This design was run with modified .lib files in place of the original ASAP7 PDK's. Gate delays, capacitances and power were changed (see the excerpt below), so these are not the results of the original ASAP7. The PDK's .lef, .gds and wire RC files are unchanged.

## src/rtl/noc_tg_pkg.sv

```systemverilog
// rtl/noc_tg_pkg.sv - shared types and constants for the NoC traffic generator
//
// Purpose : payload-mode and channel-state enums, the LFSR tap mask, and the
//           decoder that folds the reserved mode encoding onto CONST.
// Ports   : none (package)
package noc_tg_pkg;

  typedef enum logic [1:0] {
    TG_INCR  = 2'd0,
    TG_LFSR  = 2'd1,
    TG_CONST = 2'd2
  } tg_mode_e;

  typedef enum logic [1:0] {
    TG_IDLE = 2'd0,
    TG_SEND = 2'd1,
    TG_GAP  = 2'd2,
    TG_DONE = 2'd3
  } tg_state_e;

  // Fibonacci taps for x^16+x^14+x^13+x^11+1: state bits 15, 13, 12, 10.
  localparam logic [15:0] TG_LFSR_TAPS = 16'hB400;

  // Encoding 3 is reserved and behaves exactly like CONST.
  function automatic tg_mode_e tg_decode_mode(input logic [1:0] i_mode);
    case (i_mode)
      2'd0:    return TG_INCR;
      2'd1:    return TG_LFSR;
      default: return TG_CONST;
    endcase
  endfunction

endpackage

```

## src/rtl/tg_lfsr16.sv

```systemverilog
// rtl/tg_lfsr16.sv - 16-bit Fibonacci LFSR with seed load and advance enable
//
// Purpose : pseudo-random payload source for one traffic-generator channel.
// Ports   : i_clk   in  1   rising-edge clock
//           i_rst_n in  1   synchronous active-low reset (reloads SEED)
//           i_load  in  1   reload SEED (has priority over i_adv)
//           i_adv   in  1   step the register once
//           o_state out 16  current register contents
module tg_lfsr16
  import noc_tg_pkg::*;
#(
  parameter logic [15:0] SEED = 16'hACE1
) (
  input  logic        i_clk,
  input  logic        i_rst_n,
  input  logic        i_load,
  input  logic        i_adv,
  output logic [15:0] o_state
);

  logic [15:0] r_state;
  logic        w_feedback;

  assign w_feedback = ^(r_state & TG_LFSR_TAPS);

  always_ff @(posedge i_clk) begin
    if (!i_rst_n) begin
      r_state <= SEED;
    end else if (i_load) begin
      r_state <= SEED;
    end else if (i_adv) begin
      r_state <= {r_state[14:0], w_feedback};
    end
  end

  assign o_state = r_state;

endmodule

```

## src/rtl/noc_traffic_gen.sv

```systemverilog
// rtl/noc_traffic_gen.sv - multi-channel valid/ready flit generator for NoC test harness
//
// Purpose : NUM_CH independent flit streams with programmable payload mode,
//           inter-flit gap and flit count; reports per-channel sent counts and
//           whole-run completion.
// Ports   : clk        in  1             rising-edge clock
//           rst_n      in  1             synchronous active-low reset
//           start      in  1             launch a run, latching the config below
//           stop       in  1             graceful abort (wins over start)
//           mode       in  2             0 INCR, 1 LFSR, 2/3 CONST
//           gap        in  GAP_W         idle cycles after each accepted flit
//           num_pkts   in  CNT_W         flits per channel per run, 0 = unlimited
//           const_val  in  WIDTH         CONST-mode payload
//           out_valid  out NUM_CH        per-channel valid
//           out_data   out NUM_CH*WIDTH  channel c at [c*WIDTH +: WIDTH]
//           out_ready  in  NUM_CH        per-channel ready
//           sent_cnt   out NUM_CH*CNT_W  accepted flits this run, per channel
//           done       out 1             every channel has finished its run
module noc_traffic_gen
  import noc_tg_pkg::*;
#(
  parameter int          NUM_CH    = 4,
  parameter int          WIDTH     = 11,
  parameter int          GAP_W     = 8,
  parameter int          CNT_W     = 16,
  parameter logic [15:0] LFSR_SEED = 16'hACE1
) (
  input  logic                    clk,
  input  logic                    rst_n,
  input  logic                    start,
  input  logic                    stop,
  input  logic [1:0]              mode,
  input  logic [GAP_W-1:0]        gap,
  input  logic [CNT_W-1:0]        num_pkts,
  input  logic [WIDTH-1:0]        const_val,
  output logic [NUM_CH-1:0]       out_valid,
  output logic [NUM_CH*WIDTH-1:0] out_data,
  input  logic [NUM_CH-1:0]       out_ready,
  output logic [NUM_CH*CNT_W-1:0] sent_cnt,
  output logic                    done
);

  logic [NUM_CH-1:0] w_busy;
  logic [NUM_CH-1:0] w_in_done;
  logic              w_launch;
  logic              r_done;

  // A launch is global: every channel restarts together, and only when no
  // channel is still mid-run. stop on the same cycle suppresses it.
  assign w_launch = start && !stop && (w_busy == '0);

  for (genvar c = 0; c < NUM_CH; c++) begin : g_ch
    tg_state_e        r_state;
    tg_state_e        w_state_nxt;
    tg_mode_e         r_mode;
    logic [GAP_W-1:0] r_gap;
    logic [GAP_W-1:0] r_gap_cnt;
    logic [CNT_W-1:0] r_num;
    logic [CNT_W-1:0] r_sent;
    logic [CNT_W-1:0] w_sent_inc;
    logic [WIDTH-1:0] r_const;
    logic [WIDTH-1:0] r_incr;
    logic             r_stop_pend;
    logic             w_xfer;
    logic             w_last;
    logic [15:0]      w_lfsr;
    logic [WIDTH-1:0] w_payload;
    logic             w_unused_lfsr;

    assign w_xfer     = (r_state == TG_SEND) && out_ready[c];
    assign w_sent_inc = r_sent + 1'b1;
    assign w_last     = (r_num != '0) && (w_sent_inc == r_num);

    tg_lfsr16 #(
      .SEED (LFSR_SEED ^ 16'(c))
    ) u_lfsr (
      .i_clk   (clk),
      .i_rst_n (rst_n),
      .i_load  (w_launch),
      .i_adv   (w_xfer),
      .o_state (w_lfsr)
    );

    // Only the low WIDTH bits feed the payload; the rest is state only.
    assign w_unused_lfsr = ^w_lfsr;

    always_ff @(posedge clk) begin
      if (!rst_n) begin
        r_state <= TG_IDLE;
      end else begin
        r_state <= w_state_nxt;
      end
    end

    always_comb begin
      w_state_nxt = r_state;
      unique case (r_state)
        TG_IDLE, TG_DONE: begin
          if (w_launch) begin
            w_state_nxt = TG_SEND;
          end
        end
        TG_SEND: begin
          // A stop seen while stalled is remembered; the flit on the wire
          // still completes before the channel goes idle.
          if (w_xfer) begin
            if (r_stop_pend || stop) begin
              w_state_nxt = TG_IDLE;
            end else if (w_last) begin
              w_state_nxt = TG_DONE;
            end else if (r_gap == '0) begin
              w_state_nxt = TG_SEND;
            end else begin
              w_state_nxt = TG_GAP;
            end
          end
        end
        TG_GAP: begin
          if (stop) begin
            w_state_nxt = TG_IDLE;
          end else if (r_gap_cnt <= GAP_W'(1)) begin
            w_state_nxt = TG_SEND;
          end
        end
        default: w_state_nxt = TG_IDLE;
      endcase
    end

    always_ff @(posedge clk) begin
      if (!rst_n) begin
        r_mode      <= TG_INCR;
        r_gap       <= '0;
        r_gap_cnt   <= '0;
        r_num       <= '0;
        r_sent      <= '0;
        r_const     <= '0;
        r_incr      <= '0;
        r_stop_pend <= 1'b0;
      end else if (w_launch) begin
        r_mode      <= tg_decode_mode(mode);
        r_gap       <= gap;
        r_num       <= num_pkts;
        r_const     <= const_val;
        r_gap_cnt   <= '0;
        r_sent      <= '0;
        r_incr      <= '0;
        r_stop_pend <= 1'b0;
      end else if (w_xfer) begin
        // Generators step only on an accepted flit, so backpressure never
        // changes the payload sequence.
        r_sent      <= w_sent_inc;
        r_incr      <= r_incr + 1'b1;
        r_gap_cnt   <= r_gap;
        r_stop_pend <= 1'b0;
      end else begin
        if ((r_state == TG_SEND) && stop) begin
          r_stop_pend <= 1'b1;
        end
        if (r_state == TG_GAP) begin
          r_gap_cnt <= r_gap_cnt - 1'b1;
        end
      end
    end

    always_comb begin
      w_payload = r_const;
      case (r_mode)
        TG_INCR: w_payload = r_incr;
        TG_LFSR: w_payload = w_lfsr[WIDTH-1:0];
        default: w_payload = r_const;
      endcase
    end

    assign w_busy[c]    = (r_state == TG_SEND) || (r_state == TG_GAP);
    assign w_in_done[c] = (r_state == TG_DONE);

    // Data is forced to zero whenever valid is low so idle and reset
    // outputs read 0 regardless of the latched mode.
    assign out_valid[c]                = (r_state == TG_SEND);
    assign out_data[c*WIDTH +: WIDTH]  = (r_state == TG_SEND) ? w_payload : '0;
    assign sent_cnt[c*CNT_W +: CNT_W]  = r_sent;
  end

  // done drops immediately on relaunch; otherwise it follows the channel
  // states one cycle late.
  always_ff @(posedge clk) begin
    if (!rst_n) begin
      r_done <= 1'b0;
    end else if (w_launch) begin
      r_done <= 1'b0;
    end else begin
      r_done <= (w_in_done == {NUM_CH{1'b1}});
    end
  end

  assign done = r_done;

endmodule

```

## config.mk

```make
export PLATFORM = asap7
export DESIGN_NAME = noc_traffic_gen
export DESIGN_NICKNAME = d
export VERILOG_FILES = /design/src/rtl/noc_tg_pkg.sv /design/src/rtl/tg_lfsr16.sv /design/src/rtl/noc_traffic_gen.sv
export SDC_FILE = /design/constraint.sdc
export NUM_CORES = 1
export LEC_CHECK = 0
export ABC_AREA = 1
export BC_NLDM_LIB_FILES = /design/modified/asap7sc7p5t_AO_RVT_FF_nldm_211120.lib /design/modified/asap7sc7p5t_INVBUF_RVT_FF_nldm_220122.lib /design/modified/asap7sc7p5t_OA_RVT_FF_nldm_211120.lib /design/modified/asap7sc7p5t_SIMPLE_RVT_FF_nldm_211120.lib /design/modified/asap7sc7p5t_SEQ_RVT_FF_nldm_220123.lib
export BUFFER_PORTS_ARGS = -buffer_cell BUFx4_ASAP7_75t_R
export CELL_PAD_IN_SITES_DETAIL_PLACEMENT = 0
export CELL_PAD_IN_SITES_GLOBAL_PLACEMENT = 1
export CORE_AREA = 2 2 32 20.3
export CORNER = BC
export CTS_BUF_LIST = BUFx8_ASAP7_75t_R
export DETAILED_ROUTE_END_ITERATION = 10
export DIE_AREA = 0 0 34 22.3
export PLACE_DENSITY = 0.76
export SLEW_MARGIN = 20
export SYNTH_ARGS = -nofsm -noshare
export SYNTH_HDL_FRONTEND = slang
export SYNTH_SLANG_ARGS = --single-unit
```

## constraint.sdc

```tcl
# times in ps, capacitances in fF
create_clock -name clk -period 175 [get_ports clk]
set_input_delay 0 -clock clk [delete_from_list [all_inputs] [get_ports clk]]
set_output_delay 0 -clock clk [all_outputs]
set_load 1 [all_outputs]
```

## asap7_excerpts/config.mk

```make
# Some lines of asap7/config.mk
# The design's config.mk overrides what is set with ?=.
export DONT_USE_CELLS          = *x1p*_ASAP7* *xp*_ASAP7*
export DONT_USE_CELLS          += SDF* ICG*
export PLACE_DENSITY ?= 0.60
export MIN_ROUTING_LAYER       ?= M2
export MIN_CLK_ROUTING_LAYER   ?= M4
export MAX_ROUTING_LAYER       ?= M7
```

## asap7_excerpts/tech.lef

```lef
# Some lines of asap7/lef/asap7_tech_1x_201209.lef
LAYER M1
  TYPE ROUTING ;
  DIRECTION VERTICAL ;
  PITCH 0.036 ;
  WIDTH 0.018 ;
END M1
LAYER M2
  TYPE ROUTING ;
  DIRECTION HORIZONTAL ;
  WIDTH 0.018 ;
  PITCH 0.045 0.036 ;
END M2
LAYER M3
  TYPE ROUTING ;
  DIRECTION VERTICAL ;
  PITCH 0.036 ;
  WIDTH 0.018 ;
END M3
LAYER M4
  TYPE ROUTING ;
  DIRECTION HORIZONTAL ;
  PITCH 0.048 ;
  WIDTH 0.024 ;
END M4
LAYER M5
  TYPE ROUTING ;
  DIRECTION VERTICAL ;
  PITCH 0.048 ;
  WIDTH 0.024 ;
END M5
LAYER M6
  TYPE ROUTING ;
  DIRECTION HORIZONTAL ;
  PITCH 0.064 ;
  WIDTH 0.032 ;
END M6
LAYER M7
  TYPE ROUTING ;
  DIRECTION VERTICAL ;
  PITCH 0.064 ;
  WIDTH 0.032 ;
  TYPE ROUTING ;
  DIRECTION VERTICAL ;
END M7
# Some lines of asap7/lef/asap7sc7p5t_28_R_1x_220121a.lef
SITE asap7sc7p5t
  CLASS CORE ;
  SIZE 0.054 BY 0.270 ;
END asap7sc7p5t
```

## asap7_excerpts/setRC.tcl

```tcl
# Some lines of asap7/setRC.tcl
# kohm/um and fF/um, for estimates until the routed wires are extracted.
set_layer_rc -layer M2 -resistance 4.62311E-02 -capacitance 1.84542E-01
set_layer_rc -layer M3 -resistance 3.63251E-02 -capacitance 1.53955E-01
set_layer_rc -layer M4 -resistance 2.03083E-02 -capacitance 1.89434E-01
set_layer_rc -layer M5 -resistance 1.93005E-02 -capacitance 1.71593E-01
set_layer_rc -layer M6 -resistance 1.18619E-02 -capacitance 1.76146E-01
set_layer_rc -layer M7 -resistance 1.25311E-02 -capacitance 1.47030E-01
set_wire_rc -signal -resistance 3.23151E-02 -capacitance 1.73323E-01
set_wire_rc -clock -resistance 5.13971E-02 -capacitance 1.44549E-01
```

## asap7_excerpts/modified/cells.lib

```liberty
/* modified .lib: these are not the original PDK's values */
/* Excerpt of the modified library that the flow read. It holds, for a selection of cell families,
   the type with the most instances after synthesis of the first run. It also covers part of the
   worst setup path after synthesis of the first run. Some of that path's arcs have their delay
   table, with only the index points near the path's slews and loads. Further tables are examples,
   with their first few index points only. All files have the units and conditions of the first.
   Everything else is left out. */
/* /design/modified/asap7sc7p5t_AO_RVT_FF_nldm_211120.lib (modified) */
library (asap7sc7p5t_AO_RVT_FF_nldm_211120) {
  delay_model : table_lookup;
  capacitive_load_unit (1,ff);
  leakage_power_unit : "1pW";
  time_unit : "1ps";
  voltage_unit : "1V";
  input_threshold_pct_fall : 50;
  input_threshold_pct_rise : 50;
  nom_voltage : 0.77;
  output_threshold_pct_fall : 50;
  output_threshold_pct_rise : 50;
  slew_lower_threshold_pct_fall : 10;
  slew_lower_threshold_pct_rise : 10;
  slew_upper_threshold_pct_fall : 90;
  slew_upper_threshold_pct_rise : 90;
  lu_table_template (delay_template_7x7_x1) {
    variable_1 : input_net_transition;
    variable_2 : total_output_net_capacitance;
  }
  cell (AO21x1_ASAP7_75t_R) {
    area : 0.08748;
    leakage_power () {
      value : 118.922;
    }
    pin (Y) {
      direction : output;
      function : "(A1 * A2) + (B)";
    }
    pin (A1) {
      direction : input;
      capacitance : 0.520807;
      rise_capacitance : 0.520807;
      fall_capacitance : 0.513741;
    }
    pin (A2) {
      direction : input;
      capacitance : 0.532705;
      rise_capacitance : 0.532705;
      fall_capacitance : 0.532561;
    }
    pin (B) {
      direction : input;
      capacitance : 0.532949;
      rise_capacitance : 0.526527;
      fall_capacitance : 0.532949;
    }
  }
  cell (AOI21x1_ASAP7_75t_R) {
    area : 0.11664;
    pin (Y) {
      direction : output;
      function : "(!A1 * !B) + (!A2 * !B)";
      timing () {
        related_pin : "A2";
        timing_sense : negative_unate;
        timing_type : combinational;
        cell_rise (delay_template_7x7_x1) {
          index_1 ("5, 10, 20");
          index_2 ("0.36, 0.72, 1.44");
          values ( \
            "5.4938, 6.28804, 7.83349", \
            "6.44541, 7.28363, 8.85012", \
            "7.79779, 8.78514, 10.595" \
          );
        }
      }
    }
    pin (A1) {
      direction : input;
      capacitance : 1.04142;
      rise_capacitance : 1.02756;
      fall_capacitance : 1.04142;
    }
    pin (A2) {
      direction : input;
      capacitance : 0.915407;
      rise_capacitance : 0.914626;
      fall_capacitance : 0.915407;
    }
    pin (B) {
      direction : input;
      capacitance : 1.04296;
      rise_capacitance : 1.04296;
      fall_capacitance : 1.04087;
    }
  }
}
/* /design/modified/asap7sc7p5t_INVBUF_RVT_FF_nldm_220122.lib (modified) */
library (asap7sc7p5t_INVBUF_RVT_FF_nldm_211120) {
  lu_table_template (delay_template_7x7_x1) {
    variable_1 : input_net_transition;
    variable_2 : total_output_net_capacitance;
  }
  power_lut_template (power_template_7x7_x1) {
    variable_1 : input_transition_time;
    variable_2 : total_output_net_capacitance;
  }
  cell (BUFx2_ASAP7_75t_R) {
    area : 0.0729;
    leakage_power () {
      value : 224.405;
    }
    pin (Y) {
      direction : output;
      function : "A";
      timing () {
        related_pin : "A";
        timing_sense : positive_unate;
        timing_type : combinational;
        cell_rise (delay_template_7x7_x1) {
          index_1 ("5, 10");
          index_2 ("1.44, 2.88");
          values ( \
            "11.678, 13.7827", \
            "13.0813, 15.1805" \
          );
        }
      }
    }
    pin (A) {
      direction : input;
      capacitance : 0.536649;
      rise_capacitance : 0.536649;
      fall_capacitance : 0.536337;
    }
  }
  cell (INVx1_ASAP7_75t_R) {
    area : 0.04374;
    leakage_power () {
      value : 43.7057;
    }
    pin (Y) {
      direction : output;
      function : "!A";
      timing () {
        related_pin : "A";
        timing_sense : negative_unate;
        timing_type : combinational;
        cell_rise (delay_template_7x7_x1) {
          index_1 ("5, 10, 20");
          index_2 ("0.72, 1.44");
          values ( \
            "2.98587, 4.12121", \
            "3.83558, 5.088", \
            "5.03808, 6.70167" \
          );
        }
      }
      internal_power () {
        related_pin : "A";
        rise_power (power_template_7x7_x1) {
          index_1 ("5, 10");
          index_2 ("0.72, 1.44");
          values ( \
            "0.152992, 0.157567", \
            "0.147305, 0.150059" \
          );
        }
      }
    }
    pin (A) {
      direction : input;
      capacitance : 0.526461;
      rise_capacitance : 0.526432;
      fall_capacitance : 0.526461;
    }
  }
}
/* /design/modified/asap7sc7p5t_OA_RVT_FF_nldm_211120.lib (modified) */
library (asap7sc7p5t_OA_RVT_FF_nldm_211120) {
  lu_table_template (delay_template_7x7_x1) {
    variable_1 : input_net_transition;
    variable_2 : total_output_net_capacitance;
  }
  cell (OA21x2_ASAP7_75t_R) {
    area : 0.10206;
    leakage_power () {
      value : 208.372;
    }
    pin (Y) {
      direction : output;
      function : "(A1 * B) + (A2 * B)";
      timing () {
        related_pin : "A1";
        timing_sense : positive_unate;
        timing_type : combinational;
        cell_rise (delay_template_7x7_x1) {
          index_1 ("5, 10, 20");
          index_2 ("1.44, 2.88, 5.76");
          values ( \
            "11.9929, 13.9333, 17.2571", \
            "13.1135, 15.0544, 18.3756", \
            "15.262, 17.1829, 20.4974" \
          );
        }
      }
    }
    pin (A1) {
      direction : input;
      capacitance : 0.537971;
      rise_capacitance : 0.530804;
      fall_capacitance : 0.537971;
    }
    pin (A2) {
      direction : input;
      capacitance : 0.564186;
      rise_capacitance : 0.564186;
      fall_capacitance : 0.564126;
    }
    pin (B) {
      direction : input;
      capacitance : 0.553599;
      rise_capacitance : 0.553599;
      fall_capacitance : 0.547449;
    }
  }
}
/* /design/modified/asap7sc7p5t_SIMPLE_RVT_FF_nldm_211120.lib (modified) */
library (asap7sc7p5t_SIMPLE_RVT_FF_nldm_250407) {
  lu_table_template (delay_template_7x7) {
    variable_1 : input_net_transition;
    variable_2 : total_output_net_capacitance;
  }
  power_lut_template (power_template_7x7) {
    variable_1 : input_transition_time;
    variable_2 : total_output_net_capacitance;
  }
  cell (AND3x1_ASAP7_75t_R) {
    area : 0.08748;
    cell_leakage_power : 168.299;
    leakage_power () {
      value : 168.299;
    }
    pin (Y) {
      direction : output;
      function : "(A * B * C)";
      timing () {
        related_pin : "A";
        timing_sense : positive_unate;
        timing_type : combinational;
        cell_rise (delay_template_7x7) {
          index_1 ("5, 10, 20");
          index_2 ("0.72, 1.44");
          values ( \
            "8.81892, 10.2522", \
            "9.52199, 10.9473", \
            "10.9156, 12.3484" \
          );
        }
      }
    }
    pin (A) {
      direction : input;
      capacitance : 0.56839;
      rise_capacitance : 0.567607;
      fall_capacitance : 0.56839;
    }
    pin (B) {
      direction : input;
      capacitance : 0.532829;
      rise_capacitance : 0.532829;
      fall_capacitance : 0.52311;
    }
    pin (C) {
      direction : input;
      capacitance : 0.561513;
      rise_capacitance : 0.561513;
      fall_capacitance : 0.551126;
    }
  }
  cell (NAND2x1_ASAP7_75t_R) {
    area : 0.08748;
    cell_leakage_power : 106.613;
    leakage_power () {
      value : 106.613;
    }
    pin (Y) {
      direction : output;
      function : "(!A) + (!B)";
      timing () {
        related_pin : "A";
        timing_sense : negative_unate;
        timing_type : combinational;
        cell_fall (delay_template_7x7) {
          index_1 ("5, 10, 20");
          index_2 ("0.72, 1.44, 2.88, 5.76");
          values ( \
            "3.00471, 3.79969, 5.35507, 8.43363", \
            "3.45916, 4.34175, 5.91798, 9.01318", \
            "4.04461, 5.06269, 6.8618, 10.0771" \
          );
        }
      }
      timing () {
        related_pin : "B";
        timing_sense : negative_unate;
        timing_type : combinational;
        cell_fall (delay_template_7x7) {
          index_1 ("5, 10");
          index_2 ("0.72, 1.44");
          values ( \
            "2.6922, 3.50311", \
            "3.29374, 4.26483" \
          );
        }
      }
      internal_power () {
        related_pin : "B";
        rise_power (power_template_7x7) {
          index_1 ("5, 10");
          index_2 ("0.72, 1.44");
          values ( \
            "0.300431, 0.328468", \
            "0.274011, 0.298336" \
          );
        }
      }
    }
    pin (A) {
      direction : input;
      capacitance : 1.06819;
      rise_capacitance : 1.06819;
      fall_capacitance : 1.03486;
    }
    pin (B) {
      direction : input;
      capacitance : 1.06974;
      rise_capacitance : 1.06815;
      fall_capacitance : 1.06974;
    }
  }
  cell (NOR2x1_ASAP7_75t_R) {
    area : 0.08748;
    cell_leakage_power : 62.8459;
    leakage_power () {
      value : 62.8459;
    }
    pin (Y) {
      direction : output;
      function : "(!A * !B)";
      timing () {
        related_pin : "A";
        timing_sense : negative_unate;
        timing_type : combinational;
        cell_rise (delay_template_7x7) {
          index_1 ("5, 10");
          index_2 ("0.72, 1.44, 2.88");
          values ( \
            "4.59917, 5.87965, 8.38411", \
            "5.42528, 6.74663, 9.26362" \
          );
        }
      }
    }
    pin (A) {
      direction : input;
      capacitance : 0.893341;
      rise_capacitance : 0.863255;
      fall_capacitance : 0.893341;
    }
    pin (B) {
      direction : input;
      capacitance : 0.905436;
      rise_capacitance : 0.905436;
      fall_capacitance : 0.903829;
    }
  }
  cell (NOR2x2_ASAP7_75t_R) {
    area : 0.1458;
    pin (Y) {
      direction : output;
      function : "(!A * !B)";
      timing () {
        related_pin : "A";
        timing_sense : negative_unate;
        timing_type : combinational;
        cell_fall (delay_template_7x7) {
          index_1 ("5, 10, 20, 40");
          index_2 ("1.44, 2.88, 5.76, 11.52");
          values ( \
            "4.64487, 5.85051, 8.17038, 12.7173", \
            "5.65926, 6.87722, 9.21056, 13.7712", \
            "7.17945, 8.7234, 11.3149, 15.9095", \
            "9.23093, 11.2617, 14.6242, 20.0937" \
          );
        }
      }
    }
    pin (A) {
      direction : input;
      capacitance : 1.72881;
      rise_capacitance : 1.6718;
      fall_capacitance : 1.72881;
    }
    pin (B) {
      direction : input;
      capacitance : 1.8258;
      rise_capacitance : 1.8258;
      fall_capacitance : 1.82234;
    }
  }
  cell (OR4x1_ASAP7_75t_R) {
    area : 0.10206;
    cell_leakage_power : 124.288;
    leakage_power () {
      value : 124.288;
    }
    pin (Y) {
      direction : output;
      function : "(A) + (B) + (C) + (D)";
      timing () {
        related_pin : "A";
        timing_sense : positive_unate;
        timing_type : combinational;
        cell_rise (delay_template_7x7) {
          index_1 ("5, 10");
          index_2 ("0.72, 1.44, 2.88");
          values ( \
            "8.25666, 9.96144, 13.1586", \
            "9.4364, 11.1432, 14.3498" \
          );
        }
      }
    }
    pin (A) {
      direction : input;
      capacitance : 0.729192;
      rise_capacitance : 0.729192;
      fall_capacitance : 0.727472;
    }
    pin (B) {
      direction : input;
      capacitance : 0.681146;
      rise_capacitance : 0.66838;
      fall_capacitance : 0.681146;
    }
    pin (C) {
      direction : input;
      capacitance : 0.679691;
      rise_capacitance : 0.665629;
      fall_capacitance : 0.679691;
    }
    pin (D) {
      direction : input;
      capacitance : 0.699792;
      rise_capacitance : 0.684504;
      fall_capacitance : 0.699792;
    }
  }
  cell (XOR2x2_ASAP7_75t_R) {
    area : 0.16038;
    cell_leakage_power : 334.366;
    leakage_power () {
      value : 334.366;
    }
    pin (Y) {
      direction : output;
      function : "(A * !B) + (!A * B)";
      timing () {
        related_pin : "A";
        timing_sense : non_unate;
        timing_type : combinational;
        cell_rise (delay_template_7x7) {
          index_1 ("5, 10, 20");
          index_2 ("1.44, 2.88, 5.76");
          values ( \
            "18.7767, 20.8782, 24.4554", \
            "19.9694, 22.0742, 25.6508", \
            "22.0438, 24.1503, 27.7291" \
          );
        }
      }
    }
    pin (A) {
      direction : input;
      capacitance : 0.756828;
      rise_capacitance : 0.698226;
      fall_capacitance : 0.756828;
    }
    pin (B) {
      direction : input;
      capacitance : 0.822122;
      rise_capacitance : 0.822122;
      fall_capacitance : 0.817152;
    }
  }
}
/* /design/modified/asap7sc7p5t_SEQ_RVT_FF_nldm_220123.lib (modified) */
library (asap7sc7p5t_SEQ_RVT_FF_nldm_220123) {
  lu_table_template (delay_template_7x7) {
    variable_1 : input_net_transition;
    variable_2 : total_output_net_capacitance;
  }
  power_lut_template (passive_power_template_7x1) {
    variable_1 : input_transition_time;
  }
  cell (DFFHQNx1_ASAP7_75t_R) {
    area : 0.2916;
    leakage_power () {
      value : 230.568;
    }
    pin (QN) {
      direction : output;
      function : "IQN";
      timing () {
        related_pin : "CLK";
        timing_sense : non_unate;
        timing_type : rising_edge;
        cell_rise (delay_template_7x7) {
          index_1 ("5, 10");
          index_2 ("1.44, 2.88, 5.76");
          values ( \
            "22.6226, 25.9451, 31.5062", \
            "23.5578, 26.884, 32.4577" \
          );
        }
      }
    }
    pin (CLK) {
      direction : input;
      capacitance : 0.480249;
      rise_capacitance : 0.476053;
      fall_capacitance : 0.480249;
      internal_power () {
        when : "(!D * !QN)";
        fall_power (passive_power_template_7x1) {
          index_1 ("5, 10");
          values ( \
            "0.656944, 0.651641" \
          );
        }
      }
    }
    pin (D) {
      direction : input;
      capacitance : 0.571642;
      rise_capacitance : 0.571642;
      fall_capacitance : 0.569716;
    }
    ff (IQN,IQNN) {
      clocked_on : "CLK";
      next_state : "!D";
    }
  }
}
```

(results with the modified .lib)
-- Use of the excerpt's cells after synthesis of the first run
- cells by type (cell type ; number ; total area (um^2)):
    NAND2x1 ; 478 ; 41.815
    INVx1 ; 413 ; 18.065
    DFFHQNx1 ; 254 ; 74.066
    NOR2x1 ; 154 ; 13.472
    AO21x1 ; 127 ; 11.110
    OA21x2 ; 110 ; 11.227
    BUFx2 ; 103 ; 7.509
    AND3x1 ; 62 ; 5.424
    AOI21x1 ; 39 ; 4.549
    XOR2x2 ; 24 ; 3.849
    OR4x1 ; 20 ; 2.041
    NOR2x2 ; 17 ; 2.479
    other types (23) ; 410 ; 50.695
    total ; 2211 ; 246.300

-- Cell delays on the worst setup path before layout of the first run
Ideal clock, no wire load.
- path kind: reg-to-reg
- launch clock arrival: 0.0 ps
- arc by arc (cell type ; timing arc ; edges ; input transition (ps) ; fanout ; load (fF) ; arc delay (ps)):
    DFFHQNx1 ; CLK -> QN ; rise -> rise ; 0.0 ; 6 ; 5.49 ; 30.0
    NOR2x2 ; A -> Y ; rise -> fall ; 24.7 ; 3 ; 4.16 ; 10.5
    NAND2x1 ; B -> Y ; fall -> rise ; 12.2 ; 3 ; 3.27 ; 8.3
    NOR2x2 ; A -> Y ; rise -> fall ; 13.0 ; 10 ; 11.22 ; 14.2
    NAND2x1 ; B -> Y ; fall -> rise ; 21.9 ; 2 ; 2.14 ; 8.2
    NAND2x1 ; A -> Y ; rise -> fall ; 10.2 ; 2 ; 1.67 ; 4.6
    XOR2x2 ; A -> Y ; fall -> rise ; 5.6 ; 1 ; 1.07 ; 18.4
    NAND2x1 ; B -> Y ; rise -> fall ; 6.4 ; 1 ; 0.89 ; 3.1
    NOR2x1 ; A -> Y ; fall -> rise ; 3.8 ; 1 ; 1.07 ; 5.0
    NAND2x1 ; A -> Y ; rise -> fall ; 6.5 ; 2 ; 1.58 ; 4.1
    NAND2x1 ; B -> Y ; fall -> rise ; 5.5 ; 1 ; 1.07 ; 3.9
    NAND2x1 ; B -> Y ; rise -> fall ; 7.2 ; 1 ; 1.07 ; 3.4
    NAND2x1 ; B -> Y ; fall -> rise ; 4.3 ; 1 ; 1.07 ; 3.7
    NAND2x1 ; B -> Y ; rise -> fall ; 7.4 ; 1 ; 0.92 ; 3.2
    AOI21x1 ; A2 -> Y ; fall -> rise ; 4.0 ; 1 ; 0.57 ; 5.8
- arrival: 126.5 ps
- data required time: 165.7 ps
- setup slack: 39.2 ps

(results with the modified .lib)
==> results.py, run 1 <==
metrics = {
    "outcome": {
        "status": "complete, but fails checks",
        "violations": "negative setup slack",
    },
    "routing": {
        "wirelength_mm": 6.05,
        "wl_per_cell_um": 2.26,
        "ant_nets": 0,
        "drt-pass1-iter-count": 6,
        "drtIter0Drc": 341,
        "vias": 18900,
        "via_per_inst": 7.05,
        "drc": 0,
    },
    "final_layout": {
        "diodes": 0,
        "postLayoutCoreUtil": 0.520,
        "layout-drive-gt1-share": 0.284,
        "nFillCells": 2922,
        "syn2layout_area_growth_pct": 14.2,
        "layout.nets": 2534,
    },
    "clocking": {
        "clkSinkCount": 254,
        "clkLatencyLatePin_ps": 61,
        "cts_tree": "done",
        "cts_buffers": 30,
        "cts_max_level": 1,
        "cts_root_buffer": "BUFx8",
        "ctsLongestPathBuffers": 3,
        "path_clk_slew_ps": 11,
    },
    "synth": {
        "yosys.area.top_type": "DFFHQNx1",
        "avgSynthCellArea_um2": 0.111,
        "ys_seq_area_frac": 0.301,
        "yosys_warnings": 1,
        "syn_area_um2": 246,
        "synth_cell_type_count": 35,
        "synth_fp_nets": 2256,
        "ys_ff_latch": 254,
        "synth_top_area_frac": 0.301,
        "synthTopCellsByArea": "DFFHQNx1 (30%), NAND2x1 (17%), INVx1 (7.3%), NAND3x1 (5.7%), NOR2x1 (5.5%)",
        "syn-instance-count": 2211,
    },
    "global_route": {
        "grt_pass1_vias": 16900,
        "grt.overflow.total": 0,
        "grt_max_degree": 45,
        "grt_pass1_wl_mm": 9.13,
        "grt_usage": 0.0924,
    },
    "setup_path": {
        "ff2ff_setup_slack_ps": -0.6,
        "crit_arrival_ps": 232,
        "cp-end-kind": "register",
        "cpMaxStageDelayCell": "OA211x2",
        "crit_required_ps": 231,
        "cp_cell_sequence": "INVx1 -> NOR2x1 -> NOR2x1 -> AND3x1 -> AND2x4 -> INVx4 -> NAND2x2 -> BUFx2 -> INVx3 -> BUFx12f -> OA211x2",
        "crit_fanout": 34,
        "startpoint_type": "register",
        "slowest_delay_ps": 32,
        "criticalPathCategory": "register to register",
        "cpMostUsedCell": "NOR2x1",
    },
    "place": {
        "dp_slack_ps": 17.0,
        "dpl.hpwl_mm": 4.53,
        "gp_congestion": 0.593,
        "port_buffers": 157,
    },
    "sta": {
        "period_needed_ps": 176,
        "fin_setup_tns_ps": -0.633,
        "rsz0062_at_grt": "true",
        "timing.hold.ws_ps": 2.09,
        "post-route-period-util": 1.00,
        "setup_viol": 1,
        "tightestPinTransition_ps": 84.4,
        "hold_violations": 0,
        "finClkSkew_ps": 4.17,
        "fin_ws_ps": -0.633,
        "slew_headroom": 0.736,
        "fmax_mhz": 5690,
        "slew_violations": 0,
    },
    "worst_hold_path": {
        "hp-class": "input port to register",
    },
    "die": {
        "die_w_um": 34,
        "rows": 67,
        "start_util": 0.455,
        "io_pins": 158,
        "die_h_um": 22.3,
        "dieArea_um2": 758,
        "core_area_um2": 541,
    },
    "power": {
        "irDropWorstVdd_mv": 10.7,
        "leakage_nw": 331,
        "power_density_nw_per_um2": 30800,
    },
    "run": {
        "cap_violations": 0,
    },
}
## power by group
| group | switching (mW) | internal, mW |
|---|---|---|
| Clock | 0.795 | 0.716 |
| Sequential | 0.421 | 2.56 |
| Combinational | 2.24 | 1.92 |
## registers in the layout, indices dropped and copies added, names as in the netlist
signal	cells
g_ch.r_gap_cnt	32
g_ch.r_sent	64
done	1
g_ch.r_num	16
g_ch.u_lfsr.o_state	64
g_ch.r_const	11
g_ch.r_incr	44
g_ch.r_stop_pend	4
g_ch.r_mode	2
g_ch.r_gap	8
g_ch.r_state	8
## cells in the mapped netlist (all sizes together)
master	n
NAND2	497
INV	425
DFFHQN	254
NOR2	171
BUF	137
AO21	127
OA21	110
NAND3	87
OAI21	76
AND3	62
AND2	46
AO22	44
AOI21	39
OA211	39
XOR2	27
AO32	22
OR4	20
AND4	7
XNOR2	6
AO221	4
NOR3	3
OAI22	3
OR2	2
AND5	1
OR3	1
OR5	1
## routing by layer
layer,routed length [µm],global-route usage
M7,0,0
M6,0,0
M5,199,0.0180
M4,592,0.0224
M3,2460,0.157
M2,2800,0.256
## path summary, 6_finish.rpt
| kind | from | to | cells past startpoint |
|---|---|---|---|
| min reg2reg | g_ch[2].r_incr[7]$_SDFFE_PP0P_ | g_ch[2].r_incr[7]$_SDFFE_PP0P_ | 2 |
| max reg2reg | g_ch[2].r_state[1]$_SDFFE_PN0P_ | g_ch[3].u_lfsr.o_state[0]$_SDFFE_PP0P_ | 11 |
| min | num_pkts[9] | g_ch[3].r_num[9]$_SDFFE_PN0P_ | 6 |
| max | g_ch[2].r_state[1]$_SDFFE_PN0P_ | g_ch[3].u_lfsr.o_state[0]$_SDFFE_PP0P_ | 11 |
## layout by cell type (no fill, tap or decap), drive strengths merged
cell type / netlist / routed
AND2: 46 / 46
AND3: 62 / 62
AND4: 7 / 7
AND5: 1 / 1
AO21: 127 / 127
AO22: 44 / 44
AO221: 4 / 4
AO32: 22 / 22
AOI21: 39 / 39
BUF: 137 / 414
DFFHQN: 254 / 254
INV: 425 / 449
NAND2: 497 / 497
NAND3: 87 / 87
NOR2: 171 / 171
NOR3: 3 / 3
OA21: 110 / 110
OA211: 39 / 39
OAI21: 76 / 76
OAI22: 3 / 3
OR2: 2 / 2
OR3: 1 / 1
OR4: 20 / 20
OR5: 1 / 1
XNOR2: 6 / 6
XOR2: 27 / 27
## worst max-delay path: cells and delay by family (launching register included)
| family | cells | cell delay (ps) |
|---|---|---|
| AO/OA/AOI/OAI | 1 | 32 |
| flip-flops | 1 | 25 |
| AND/OR/NAND/NOR | 5 | 44 |
| buffers and inverters | 5 | 49 |
## final cells by class
class / instances / area (µm²) / area share
Sequential cell: 254 / 74.1 / 0.263
Tap cell: 168 / 4.90 / 0.0174
Clock buffer: 31 / 5.42 / 0.0193
Timing Repair Buffer: 383 / 33.8 / 0.120
Clock inverter: 24 / 1.33 / 0.00472
Multi-Input combinational cell: 1395 / 143 / 0.508
Inverter: 425 / 18.8 / 0.0670
## kinds of logic after synthesis
family / after synthesis / synth area share
flip-flops: 254 / 0.301
XOR/XNOR: 33 / 0.0217
AND/OR/NAND/NOR: 898 / 0.356
buffers and inverters: 562 / 0.120
AO/OA/AOI/OAI: 464 / 0.202
## what timing repair did
item	CTS	global route
setup buffers	1	2
hold buffers	182	1
hold endpoints to repair	232	1
pin swaps	0	1
cloned	0	0
setup endpoints to repair	44	33
resized for setup	1	12
## per-stage QoR
step           power (mW)  instance area (µm²)  cells
6_report             8.65                  281   2680
4_1_cts              8.63                  281   2677
3_5_place_dp         6.98                  260   2439
2_1_floorplan        6.42                  246   2211
3_3_place_gp         6.96                  260   2439
5_1_grt              8.95                  281   2680
(Power assumes the default switching activity.)
==> run 2: changes to the inputs <==
- CTS_BUF_LIST: BUFx8_ASAP7_75t_R -> not set
(results with the modified .lib)
==> run 2 against run 1 <==
The run now ends clean. Critical path depth did not move. Wire length down 0.33%. Count of clock-buffer cells in the layout shrank 13. First-iteration DRC count up 7.0%. Utilization shrank 0.23 points. Power fell by 0.30%. Final cell count decreased by 1.3%. Via count is 0.73% lower. Non-clock buffer count fell by 5. Sequential share of layout area rose by 0.12 points. Die area is the same. Cell area is 0.44% lower. Largest power group unchanged.
==> results.py, run 2 (same netlist as run 1, synthesis figures left out) <==
metrics = {
    "sta": {
        "fin_setup_tns_ps": 0,
        "slew_headroom": 0.740,
        "slew_violations": 0,
        "fmax_mhz": 5770,
        "hold_violations": 0,
        "timing.hold.ws_ps": 1.55,
        "post-route-period-util": 0.991,
        "finClkSkew_ps": 5.63,
        "rsz0062_at_grt": "true",
        "fin_ws_ps": 1.58,
        "period_needed_ps": 173,
        "setup_viol": 0,
        "tightestPinTransition_ps": 83.3,
    },
    "clocking": {
        "cts_max_level": 1,
        "cts_root_buffer": "BUFx8",
        "ctsLongestPathBuffers": 3,
        "cts_tree": "done",
        "cts_buffers": 15,
        "path_clk_slew_ps": 15,
        "clkLatencyLatePin_ps": 58,
        "clkSinkCount": 254,
    },
    "setup_path": {
        "crit_fanout": 34,
        "cp.depth": 11,
        "cp_cell_sequence": "INVx1 -> NOR2x1 -> NOR2x1 -> AND3x1 -> AND2x4 -> INVx4 -> NAND2x2 -> BUFx2 -> INVx3 -> BUFx10 -> OA211x2",
        "cpMaxStageDelayCell": "OA211x2",
        "cpMostUsedCell": "NOR2x1",
        "criticalPathCategory": "register to register",
        "crit_required_ps": 229,
        "startpoint_type": "register",
        "cp-end-kind": "register",
        "crit_buf_inv": 5,
        "slowest_delay_ps": 27,
        "crit_arrival_ps": 227,
        "rr_worst_depth": 11,
        "crit_family": "buffers and inverters",
        "ff2ff_setup_slack_ps": 2,
    },
    "routing": {
        "wirelength_mm": 6.03,
        "vias": 18800,
        "drt-pass1-iter-count": 4,
        "drc": 0,
        "m4_length_um": 630,
        "ant_nets": 0,
        "via_per_inst": 7.09,
        "wl_m2_mm": 2.76,
        "dr_wl_m3_mm": 2.47,
        "drtIter0Drc": 365,
        "wl_per_cell_um": 2.28,
    },
    "final_layout": {
        "finalNonFillerCells": 2645,
        "layout_common_cells": "NAND2x1 (478), INVx1 (413), DFFHQNx1 (253), BUFx2 (178), BUFx4 (158)",
        "design_area_um2": 280,
        "layout-drive-gt1-share": 0.276,
        "layout.nets": 2514,
        "diodes": 0,
        "nFillCells": 2870,
        "syn2layout_area_growth_pct": 13.7,
        "layout_commonest_cell": "NAND2x1",
        "postLayoutCoreUtil": 0.517,
    },
    "global_route": {
        "grt_max_degree": 45,
        "gr-max-usage-layer": "M2",
        "m3_usage": 0.157,
        "grt.overflow.total": 0,
        "grt_usage": 0.0918,
        "use_m2": 0.252,
        "grt_pass1_vias": 16700,
        "grt_pass1_wl_mm": 9.07,
        "m4_usage": 0.0248,
    },
    "place": {
        "dpl-instance-area_um2": 260,
        "placedCellCount": 2439,
        "dp_slack_ps": 17.0,
        "port_buffers": 157,
        "dpl.hpwl_mm": 4.53,
        "gp_congestion": 0.593,
    },
    "worst_hold_path": {
        "holdPathStages": 7,
        "hp-class": "input port to register",
    },
    "power": {
        "leakage_nw": 331,
        "irDropWorstVdd_mv": 10.6,
        "power_mw": 8.62,
        "power_density_nw_per_um2": 30800,
    },
    "run": {
        "cap_violations": 0,
    },
    "die": {
        "rows": 67,
        "dieArea_um2": 758,
        "die_w_um": 34,
        "io_pins": 158,
        "start_util": 0.455,
        "die_h_um": 22.3,
        "core_area_um2": 541,
    },
    "outcome": {
        "status": "completed",
    },
}
-- run 2: cell count changes in the layout (fill, tap and decap cells not counted), moves of 2 or more --
cell / previous run / this run
BUFx16f: 0 / 14
BUFx2: 183 / 178
BUFx4f: 2 / 4
BUFx6f: 7 / 5
BUFx8: 31 / 3
INVx1: 419 / 413
INVx2: 25 / 10
INVx4: 1 / 4
-- run 2: timing repair --
item                                   in CTS  in global routing
setup buffers                               1                  2
setup endpoints to repair                  44                 42
gates cloned                                0                  1
pin swaps                                   0                  1
hold buffers                              178                  0
gates resized for setup                     1                 11
endpoints found under the hold margin     221                  0
-- run 2: metal layers --
metal	vias to the layer above	part of all wire
M7	-	0
M6	0	0
M5	0	0.028
M4	169	0.10
M3	1112	0.41
M2	10100	0.46
M1	7402	-
-- run 2: power by group --
group / internal (mW) / leakage [nW] / switching, mW
registers: 2.55 / 62.1 / 0.419
logic: 1.92 / 255 / 2.24
clock network: 0.719 / 13.8 / 0.778
total: 5.19 / 331 / 3.44
-- run 2: area by class of cell --
class	instances	area [µm²]	share of cell area
Clock buffer	18	5.13	0.0183
Clock inverter	7	0.802	0.00286
Inverter	425	18.8	0.0672
Multi-Input combinational cell	1395	143	0.510
Sequential cell	254	74.1	0.265
Tap cell	168	4.90	0.0175
Timing Repair Buffer	378	33.4	0.119
-- run 2: worst register-to-register path, delay by kind of cell (launching register included) --
family	cells	stage delay [ps]
AO/OA/AOI/OAI	1	38
buffers and inverters	5	60
flip-flops	1	25
AND/OR/NAND/NOR	5	45
-- run 2: path summary, 6_finish.rpt --
path,from,endpoint
worst min register to register,g_ch[2].r_incr[7]$_SDFFE_PP0P_,g_ch[2].r_incr[7]$_SDFFE_PP0P_
worst min-delay path,stop,g_ch[2].r_state[0]$_SDFFE_PN0P_
worst max register to register,g_ch[2].r_state[1]$_SDFFE_PN0P_,g_ch[1].u_lfsr.o_state[0]$_SDFFE_PP0P_
worst max-delay path,g_ch[2].r_state[1]$_SDFFE_PN0P_,g_ch[1].u_lfsr.o_state[0]$_SDFFE_PP0P_
==> run 3: changes to the inputs <==
- HOLD_SLACK_MARGIN: not set -> 10.0
- PLACE_DENSITY: 0.76 -> not set
- PLACE_DENSITY_LB_ADDON: not set -> 0.1
(results with the modified .lib)
==> run 3 against run 2 <==
Clock skew fell by 0.41 ps. Via count rose by 1.3%. Wire length rose by 2.7%. Global-route usage rose by 0.32 points. Flip-flop and latch count did not move. Critical endpoint is now g_ch[3].r_mode[1]$_SDFFE_PN0P_.
==> results.py, run 3 (same netlist as run 1, synthesis figures left out) <==
metrics = {
    "setup_path": {
        "cp-end-kind": "register",
        "startpoint_type": "register",
        "criticalPathCategory": "register to register",
        "crit_required_ps": 229,
        "crit_arrival_ps": 227,
        "crit_fanout": 49,
    },
    "die": {
        "die_w_um": 34,
        "core_area_um2": 541,
        "start_util": 0.455,
        "rows": 67,
        "dieArea_um2": 758,
        "die_h_um": 22.3,
        "io_pins": 158,
    },
    "final_layout": {
        "layout_commonest_cell": "NAND2x1",
        "syn2layout_area_growth_pct": 14.8,
        "finalNonFillerCells": 2687,
        "layout.nets": 2557,
        "diodes": 0,
        "layout-drive-gt1-share": 0.285,
        "layout_common_cells": "NAND2x1 (478), INVx1 (414), DFFHQNx1 (254), BUFx2 (225), BUFx4 (157)",
        "nFillCells": 2937,
    },
    "clocking": {
        "ctsLongestPathBuffers": 3,
        "path_clk_slew_ps": 13,
        "clkLatencyLatePin_ps": 58,
        "cts_max_level": 1,
        "clkSinkCount": 254,
        "cts_buffers": 15,
        "cts_tree": "done",
        "cts_root_buffer": "BUFx8",
    },
    "sta": {
        "setup_viol": 0,
        "tightestPinTransition_ps": 85.2,
        "fin_setup_tns_ps": 0,
        "timing.hold.ws_ps": 13.3,
        "fmax_mhz": 5780,
        "post-route-period-util": 0.989,
        "slew_violations": 0,
        "hold_violations": 0,
        "finClkSkew_ps": 5.23,
        "slew_headroom": 0.734,
        "period_needed_ps": 173,
    },
    "global_route": {
        "grt_usage": 0.0950,
        "grt_pass1_vias": 16600,
        "grt.overflow.total": 0,
        "grt_max_degree": 50,
        "grt_pass1_wl_mm": 9.28,
    },
    "routing": {
        "drtIter0Drc": 401,
        "wl_per_cell_um": 2.31,
        "drc": 0,
        "ant_nets": 0,
        "vias": 19000,
        "wirelength_mm": 6.19,
        "via_per_inst": 7.07,
        "dr_wl_m3_mm": 2.46,
        "m4_length_um": 564,
        "drt-pass1-iter-count": 4,
        "wl_m2_mm": 3.00,
    },
    "power": {
        "leakage_nw": 334,
        "irDropWorstVdd_mv": 11.4,
        "power_density_nw_per_um2": 30400,
    },
    "place": {
        "gp_congestion": 0.584,
        "dpl.hpwl_mm": 4.62,
        "placedCellCount": 2439,
        "port_buffers": 157,
    },
    "run": {
        "cap_violations": 0,
    },
    "worst_hold_path": {
        "hp-class": "input port to register",
    },
    "outcome": {
        "status": "completed",
    },
}
[run 3: report_power, final]
| part | internal (mW) | total, mW | switching [mW] |
|---|---|---|---|
| Sequential | 2.55 | 2.98 | 0.429 |
| Combinational | 1.93 | 4.16 | 2.24 |
| Clock | 0.670 | 1.46 | 0.786 |
| Total | 5.14 | 8.60 | 3.45 |
[run 3: critical path, stage by stage (launching register included)]
cell	delay [ps]
DFFHQNx1	29
INVx1	10
NOR2x2	7
NOR2x1	6
AND3x1	11
AND2x4	8
INVx3	4
BUFx6f	17
NOR2x1	10
BUFx2	13
INVx1	3
BUFx2	10
OA211x2	18
[run 3: path summary, 6_finish.rpt]
kind	to	cells after the start	slack, ps	start
setup / recovery	g_ch[3].r_mode[1]$_SDFFE_PN0P_	12	2	g_ch[0].r_state[1]$_SDFFE_PN0P_
hold / removal	g_ch[3].r_state[0]$_SDFFE_PN0P_	8	13	stop
setup reg to reg	g_ch[3].r_mode[1]$_SDFFE_PN0P_	12	2	g_ch[0].r_state[1]$_SDFFE_PN0P_
hold reg to reg	g_ch[3].r_incr[6]$_SDFFE_PP0P_	2	24	g_ch[3].r_incr[6]$_SDFFE_PP0P_
[run 3: layout make-up]
type / count / area [µm²] / share of cell area
repair buffers: 421 / 36.5 / 0.129
clock inverters: 8 / 0.962 / 0.00340
multi-input cells: 1395 / 143 / 0.505
well taps: 168 / 4.90 / 0.0173
inverters: 425 / 18.8 / 0.0665
clock buffers: 16 / 4.69 / 0.0166
flip-flops and latches: 254 / 74.1 / 0.262
[run 3: per-layer routing]
metal / GRT usage / share of wire / vias to the layer above
M2: 0.270 / 0.48 / 10300
M3: 0.155 / 0.40 / 1013
M6: 0 / 0 / 0
M5: 0.0157 / 0.027 / 2
M4: 0.0247 / 0.091 / 162
M1: - / - / 7489
M7: 0 / 0 / -
[run 3: repair_timing]
item                       in CTS  in global routing
hold buffers                  225                  0
hold endpoints to repair      252                  0
setup endpoints to repair      44                 15
setup buffers                   0                  0
resized for setup               1                  1
gates cloned                    0                  0
[run 3: through the flow]
stage	area (µm²)	util	power, mW	setup WS (ps)
floorplan	246	-	6.42	39.2
global placement	261	0.482	6.98	22.6
detailed placement	261	0.482	6.99	19.8
CTS	283	0.522	8.60	3.00
global route	283	0.522	8.89	-3.60
finish	283	0.522	8.60	1.87
